## src/rtl/serial_add_ctrl.sv

```systemverilog
// Bit-serial adder: one full-adder slice walks WIDTH-bit operands LSB-first.
// Optional subtract mode is enabled by defining SERIAL_ADD_SUB_EN.
module serial_add_ctrl #(
   parameter int WIDTH = 8
) (
   input  logic             clk,
   input  logic             rst,
   input  logic             start,
   input  logic [WIDTH-1:0] A,
   input  logic [WIDTH-1:0] B,
`ifdef SERIAL_ADD_SUB_EN
   input  logic             sub,
`endif
   output logic             busy,
   output logic             done,
   output logic [WIDTH-1:0] Sum,
   output logic             C
);

   localparam int CW = $clog2(WIDTH);
   localparam logic [CW-1:0] LAST = CW'(WIDTH - 1);

   typedef enum logic [1:0] {StIdle, StRun, StDone} state_t;

   state_t           r_state;
   logic [WIDTH-1:0] r_a_sh;
   logic [WIDTH-1:0] r_b_sh;
   // Holds only the upper WIDTH-1 result bits; bit 0 falls out on the final shift.
   logic [WIDTH-2:0] r_s_sh;
   logic             r_cy;
   logic [CW-1:0]    r_cnt;
   logic             r_busy;
   logic             r_done;
   logic [WIDTH-1:0] r_sum;
   logic             r_c;

   logic             w_s1;
   logic             w_c1;
   logic             w_bit;
   logic             w_c2;
   logic             w_cout;
   logic [WIDTH-1:0] w_s_next;
   logic [WIDTH-1:0] w_b_load;
   logic             w_cy_load;

   assign w_s1     = r_a_sh[0] ^ r_b_sh[0];
   assign w_c1     = r_a_sh[0] & r_b_sh[0];
   assign w_bit    = w_s1 ^ r_cy;
   assign w_c2     = w_s1 & r_cy;
   assign w_cout   = w_c1 | w_c2;
   assign w_s_next = {w_bit, r_s_sh};

`ifdef SERIAL_ADD_SUB_EN
   assign w_b_load  = sub ? ~B : B;
   assign w_cy_load = sub;
`else
   assign w_b_load  = B;
   assign w_cy_load = 1'b0;
`endif

   always_ff @(posedge clk) begin
      if (rst) begin
         r_state <= StIdle;
         r_a_sh  <= '0;
         r_b_sh  <= '0;
         r_s_sh  <= '0;
         r_cy    <= 1'b0;
         r_cnt   <= '0;
         r_busy  <= 1'b0;
         r_done  <= 1'b0;
         r_sum   <= '0;
         r_c     <= 1'b0;
      end else begin
         case (r_state)
            StIdle: begin
               if (start) begin
                  r_a_sh  <= A;
                  r_b_sh  <= w_b_load;
                  r_cy    <= w_cy_load;
                  r_cnt   <= '0;
                  r_busy  <= 1'b1;
                  r_state <= StRun;
               end
            end
            StRun: begin
               r_s_sh <= w_s_next[WIDTH-1:1];
               r_a_sh <= r_a_sh >> 1;
               r_b_sh <= r_b_sh >> 1;
               r_cy   <= w_cout;
               r_cnt  <= r_cnt + 1'b1;
               if (r_cnt == LAST) begin
                  r_sum   <= w_s_next;
                  r_c     <= w_cout;
                  r_done  <= 1'b1;
                  r_state <= StDone;
               end
            end
            StDone: begin
               r_done  <= 1'b0;
               r_busy  <= 1'b0;
               r_state <= StIdle;
            end
            default: r_state <= StIdle;
         endcase
      end
   end

   assign busy = r_busy;
   assign done = r_done;
   assign Sum  = r_sum;
   assign C    = r_c;

endmodule

```

## config.mk

```make
export PLATFORM = asap7
export DESIGN_NAME = serial_add_ctrl
export DESIGN_NICKNAME = d
export VERILOG_FILES = /design/src/rtl/serial_add_ctrl.sv
export SDC_FILE = /design/constraint.sdc
export NUM_CORES = 1
export LEC_CHECK = 0
export ABC_CLOCK_PERIOD_IN_PS = 210
export BUFFER_PORTS_ARGS = -buffer_cell BUFx2_ASAP7_75t_R
export CORE_AREA = 1.2 1.2 8.2 8.4
export CORNER = BC
export DETAILED_ROUTE_END_ITERATION = 10
export DIE_AREA = 0 0 9.4 9.6
export PLACE_DENSITY = 0.82
export SLEW_MARGIN = 20
export SYNTH_ARGS = -nofsm -noshare
export SYNTH_HDL_FRONTEND = slang
export SYNTH_SLANG_ARGS = --single-unit
```

## constraint.sdc

```tcl
# times in ps, capacitances in fF
create_clock -name clk -period 210 [get_ports clk]
set_input_delay 42 -clock clk [delete_from_list [all_inputs] [get_ports clk]]
set_output_delay 42 -clock clk [all_outputs]
set_load 1 [all_outputs]
```

==> results.json, run 1 <==
{
  "num-fill-cells": 265,
  "root_buffer": "BUFx2",
  "ctsHoldBuffers": 0,
  "fin_skew_ps": 3.17,
  "wl_m3_um": 193,
  "routed_wl_um": 411,
  "vdd_drop_max_uv": 3690,
  "worst_pin_slew_ps": 93.9,
  "dieArea_um2": 90.2,
  "wire_per_inst_um": 1.51,
  "dp_hpwl_um": 303,
  "setup_tns_ps": 0,
  "max_clock_freq_mhz": 5790,
  "ant_nets": 0,
  "gp_congestion": 0.497,
  "worstSetupEndpoint": "r_a_sh[3]",
  "clock_latency_ps": 39,
  "total_power_mw": 0.607,
  "htree_levels": 2,
  "dr_wl_m4_um": 28,
  "r2r_cells": 4,
  "worstPathMaxFanout": 18,
  "core_um2": 48.5,
  "drv_slew": 0,
  "start_util_pct": 55.0,
  "vias": 1731,
  "cp-startpoint": "r_state[1]",
  "portBuffers": 29,
  "drv_cap": 0,
  "synthDistinctLibCells": 25,
  "outcome": "completed",
  "diodes": 0,
  "worstPathRequired_ps": 237,
  "num_rows": 26,
  "syn_to_final_growth_pct": 14.8,
  "grt_pass1_wl_um": 693,
  "critical_path_class": "reg2reg",
  "final_common_cell": "DFFHQNx1",
  "ctsResizeCount": 0,
  "overflow": 0,
  "dr.pass1.iters": 3,
  "grt_setup_unrepaired": "no",
  "seq_area_frac_synth_pct": 43.7,
  "finalCritPeriodShare_pct": 82.3,
  "clock_sinks": 40,
  "leakagePower_nw": 17.6,
  "die_width_um": 9.40,
  "hp-class": "in2reg",
  "finalNetCount": 239,
  "multi_input_area_um2": 12.2,
  "fp.dieH_um": 9.60,
  "synthesis.nets": 212,
  "clock_path_buffers": 2,
  "final_core_util_pct": 63.1,
  "clk_pin_slew_ps": 26,
  "regToRegSetupSlack_ps": 37,
  "cts_tree": "done",
  "max-slew-margin-rel_pct": 70.7,
  "numCtsBuffers": 5,
  "ios": 30,
  "grt_pass1_vias": 1631,
  "r2r_end": "r_a_sh[3]",
  "grt_max_degree": 24,
  "period_needed_ps": 173,
  "start_kind": "register",
  "final_cell_mix": "40 x DFFHQNx1, 35 x BUFx2, 27 x INVx1, 21 x OA21x2, 18 x OA211x2",
  "p_per_area_mw_per_mm2": 19800,
  "ys_warn_count": 1,
  "arrival_ps": 200,
  "syn_avg_cell_area_um2": 0.139,
  "grt_util_all_layers_pct": 5.96,
  "cts_setup_buffers": 0,
  "wl_m2_um": 169,
  "synth_cells": 192,
  "ys_ff_latch": 40,
  "drc": 0,
  "endpoint_kind": "register",
  "drt-initial-drc-count": 38,
  "viasPerCell": 6.36,
  "r2r-start": "r_state[1]",
  "seqCellArea_um2": 11.7,
  "hold_viol_final": 0,
  "setup_viol": 0,
  "netlist_area_um2": 26.7,
  "drive_gt1_share_pct": 40.5
}
cell type report:
class | instances | area share, %
Sequential cell | 40 | 38.1
Inverter | 29 | 4.34
Clock buffer | 8 | 3.24
Tap cell | 52 | 4.95
Multi-Input combinational cell | 106 | 39.8
Timing Repair Buffer | 37 | 9.58
critical path: stages (launching register included):
cell	delay [ps]
DFFHQNx1	53
BUFx6f	24
OA21x2	31
OA211x2	40
AOI211x1	11
stage by stage:
stage,instance area [um2],hold slack (ps),setup slack [ps],instances
detailed placement,29.6,41.0,40.3,264
global route,30.6,17.9,30.7,272
global placement,29.6,41.4,43.9,264
floorplan,26.7,38.7,54.1,192
CTS,30.6,19.1,37.2,272
finish,30.6,19.7,37.2,272
synth_stat cells, drive strengths merged:
cell,n,share of area [%]
AND3,2,0.66
INV,29,5.0
AND4,2,0.77
AOI221,13,10
AOI211,1,0.66
AND2,2,0.66
BUF,17,5.6
FA,1,0.77
OR3,10,3.3
DFFHQN,40,44
AO21,7,2.3
NOR2,5,1.6
AO221,1,0.55
OA211,18,7.9
AOI21,2,0.87
OAI21,3,1.3
AO32,1,0.44
OR4,2,0.77
OA21,21,8.0
NAND2,15,5.1
logic make-up after synthesis:
logic type                 count (synthesis)  share of synthesized area (%)
and+or+nand+nor                           38                           12.9
AOI/OAI and AO/OA                         67                           32.0
adders and majority gates                  1                          0.765
buffers and inverters                     46                           10.6
DFF                                       40                           43.7
where the power goes:
part           total (mW)  internal (mW)  switching, mW
Clock               0.208          0.113         0.0956
Combinational      0.0849         0.0409         0.0440
Sequential          0.314          0.304        0.00981
metal layers:
| metal | part of all wire, % | vias to the layer above | GRT usage (%) |
|---|---|---|---|
| M7 | 0 | - | 0 |
| M6 | 0 | 0 | 0 |
| M5 | 4.6 | 0 | 2.32 |
| M4 | 6.8 | 23 | 2.45 |
| M3 | 47 | 88 | 11.5 |
| M2 | 41 | 903 | 12.8 |
| M1 | - | 717 | - |
worst min path at each step:
stage | from | to | slack, ps | cells past startpoint
after global routing | B[2] | r_b_sh[2] | 18 | 3
after detailed placement | r_a_sh[3] | r_a_sh[3] | 41 | 1
after global placement | r_a_sh[3] | r_a_sh[3] | 41 | 1
after CTS | A[1] | r_a_sh[1] | 19 | 3
final | A[1] | r_a_sh[1] | 20 | 3
after floorplan | r_a_sh[3] | r_a_sh[3] | 39 | 1
registers in the layout (all words and copies together), names as in the netlist:
| name | cells |
|---|---|
| r_a_sh | 8 |
| done | 1 |
| C | 1 |
| r_cy | 1 |
| Sum | 8 |
| r_cnt | 3 |
| r_state | 2 |
| r_s_sh | 7 |
| r_b_sh | 8 |
| busy | 1 |
No activity file was read; power rests on OpenSTA's default activity.
==> run 2: changes to the inputs <==
--- a/config.mk
+++ b/config.mk
@@ -5,7 +5,7 @@
 export SDC_FILE = /design/constraint.sdc
 export NUM_CORES = 1
 export LEC_CHECK = 0
-export ABC_CLOCK_PERIOD_IN_PS = 210
+export ABC_CLOCK_PERIOD_IN_PS = 170
 export BUFFER_PORTS_ARGS = -buffer_cell BUFx2_ASAP7_75t_R
 export CORE_AREA = 1.2 1.2 8.2 8.4
 export CORNER = BC
==> constraint.sdc (replaced) <==
# times in ps, capacitances in fF
create_clock -name clk -period 170 [get_ports clk]
set_input_delay 34 -clock clk [delete_from_list [all_inputs] [get_ports clk]]
set_output_delay 34 -clock clk [all_outputs]
set_load 1 [all_outputs]
==> run 2 against run 1 <==
  * Sequential power increased by 23%
  * Critical path depth rose by 1
  * Flip-flop and latch count unchanged
  * Setup slack worse by 23 ps
  * Die area unchanged
  * Non-clock buffer count is 5 higher
  * First-iteration DRC count decreased by 11%
  * Sequential share of layout area down 0.55 points
  * Critical endpoint is now r_b_sh[3]
  * Maximum frequency rose by 11%
==> results.json, run 2 (synthesized netlist as in run 1, its figures left out) <==
{
  "outcome": "completed",
  "layoutNonFillerInstCount": 277,
  "viasPerCell": 6.38,
  "critPathBufInv": 2,
  "routed_wl_um": 434,
  "root_buffer": "BUFx2",
  "grt_setup_unrepaired": "no",
  "drc": 0,
  "grt_pass1_wl_um": 741,
  "clock_latency_ps": 39,
  "gp_congestion": 0.497,
  "start_util_pct": 55.0,
  "arrival_ps": 183,
  "final_cell_mix": "40 x DFFHQNx1, 34 x BUFx2, 27 x INVx1, 21 x OA21x2, 18 x OA211x2",
  "fin_skew_ps": 3.15,
  "clk_pin_slew_ps": 28,
  "critical_path_class": "reg2reg",
  "period_needed_ps": 156,
  "hp-class": "in2reg",
  "drv_slew": 0,
  "grt_pass1_vias": 1733,
  "finalCritPeriodShare_pct": 91.7,
  "p_clk_share_pct": 33.4,
  "overflow": 0,
  "syn_to_final_growth_pct": 16.5,
  "p_sw_share_pct": 24.7,
  "fp.dieH_um": 9.60,
  "worst_path_max_delay_cell": "DFFHQNx1",
  "ant_nets": 0,
  "final_common_cell": "DFFHQNx1",
  "grt_max_degree": 24,
  "dp_cells": 269,
  "worstPathMaxFanout": 11,
  "p_per_area_mw_per_mm2": 24100,
  "critPathTopFamily": "flip-flops",
  "max_clock_freq_mhz": 6410,
  "finalNetCount": 244,
  "drt-initial-drc-count": 34,
  "dr.pass1.iters": 3,
  "ctsResizeCount": 0,
  "clock_sinks": 40,
  "vias": 1766,
  "drv_cap": 0,
  "core_um2": 48.5,
  "dieArea_um2": 90.2,
  "switching_power_mw": 0.184,
  "dp_hpwl_um": 323,
  "numCtsBuffers": 5,
  "vdd_drop_max_uv": 5080,
  "die_width_um": 9.40,
  "p_seq_share_pct": 51.8,
  "cts_tree": "done",
  "htree_levels": 2,
  "ios": 30,
  "diodes": 0,
  "worstPathRequired_ps": 197,
  "portBuffers": 29,
  "wire_per_inst_um": 1.57,
  "internal_power_mw": 0.563,
  "setup_tns_ps": 0,
  "hold_viol_final": 0,
  "cts_setup_buffers": 0,
  "clock_path_buffers": 2,
  "start_kind": "register",
  "drive_gt1_share_pct": 41.8,
  "leakagePower_nw": 18.1,
  "setup_viol": 0,
  "crit_path_cell_trace": "BUFx3 > OA21x2 > BUFx3 > OA21x2 > AOI221x1",
  "grt_util_all_layers_pct": 6.36,
  "ctsHoldBuffers": 0,
  "num_rows": 26,
  "cpPeakStageDelay_ps": 53,
  "worst_pin_slew_ps": 96.9,
  "p_comb_share_pct": 14.8,
  "endpoint_kind": "register",
  "max-slew-margin-rel_pct": 69.7
}
[run 2: layout make-up]
cell class	instances	area [um2]
clock buffers	8	0.948
fillers	256	17.5
inverters	29	1.33
multi-input cells	106	12.2
flip-flops and latches	40	11.7
well taps	52	1.52
repair buffers	42	3.43
[run 2: metrics by stage]
stage               power, mW  hold WS (ps)  worst slack, ps  util, %  cell area, um2
floorplan               0.489          38.7             14.1        -            26.7
global placement        0.510          40.9             14.4     62.0            30.1
detailed placement      0.511          40.3             11.2     62.0            30.1
CTS                     0.751          11.5             14.8     64.0            31.1
global route            0.767          9.91             9.61     64.0            31.1
finish                  0.747          11.8             14.1     64.0            31.1
[run 2: path summary, 6_finish.rpt]
path,from,endpoint,slack [ps],depth (start not counted)
setup / recovery,r_state[1],r_b_sh[3],14,5
hold / removal,B[2],r_b_sh[2],12,3
setup reg to reg,r_state[1],r_b_sh[3],14,5
hold reg to reg,r_a_sh[3],r_a_sh[3],42,1
[run 2: routing by layer]
| metal | track usage, % | wire length [um] |
|---|---|---|
| M7 | 0 | 0 |
| M5 | 2.70 | 21 |
| M4 | 2.00 | 28 |
| M2 | 13.5 | 172 |
| M6 | 0 | 0 |
| M3 | 12.7 | 212 |
[run 2: power by group through the flow]
stage	Clock [mW]	Combinational, mW	Sequential, mW
6_report	0.250	0.111	0.387
5_1_grt	0.263	0.116	0.388
4_1_cts	0.253	0.111	0.387
3_5_place_dp	0	0.111	0.401
3_3_place_gp	0	0.110	0.400
2_1_floorplan	0	0.0898	0.399
[run 2: tightest hold or removal path, delay by kind of cell]
| family | cells | cell delay, ps |
|---|---|---|
| buffers and inverters | 1 | 11 |
| AND/OR/NAND/NOR | 1 | 8 |
| AO/OA/AOI/OAI | 1 | 11 |
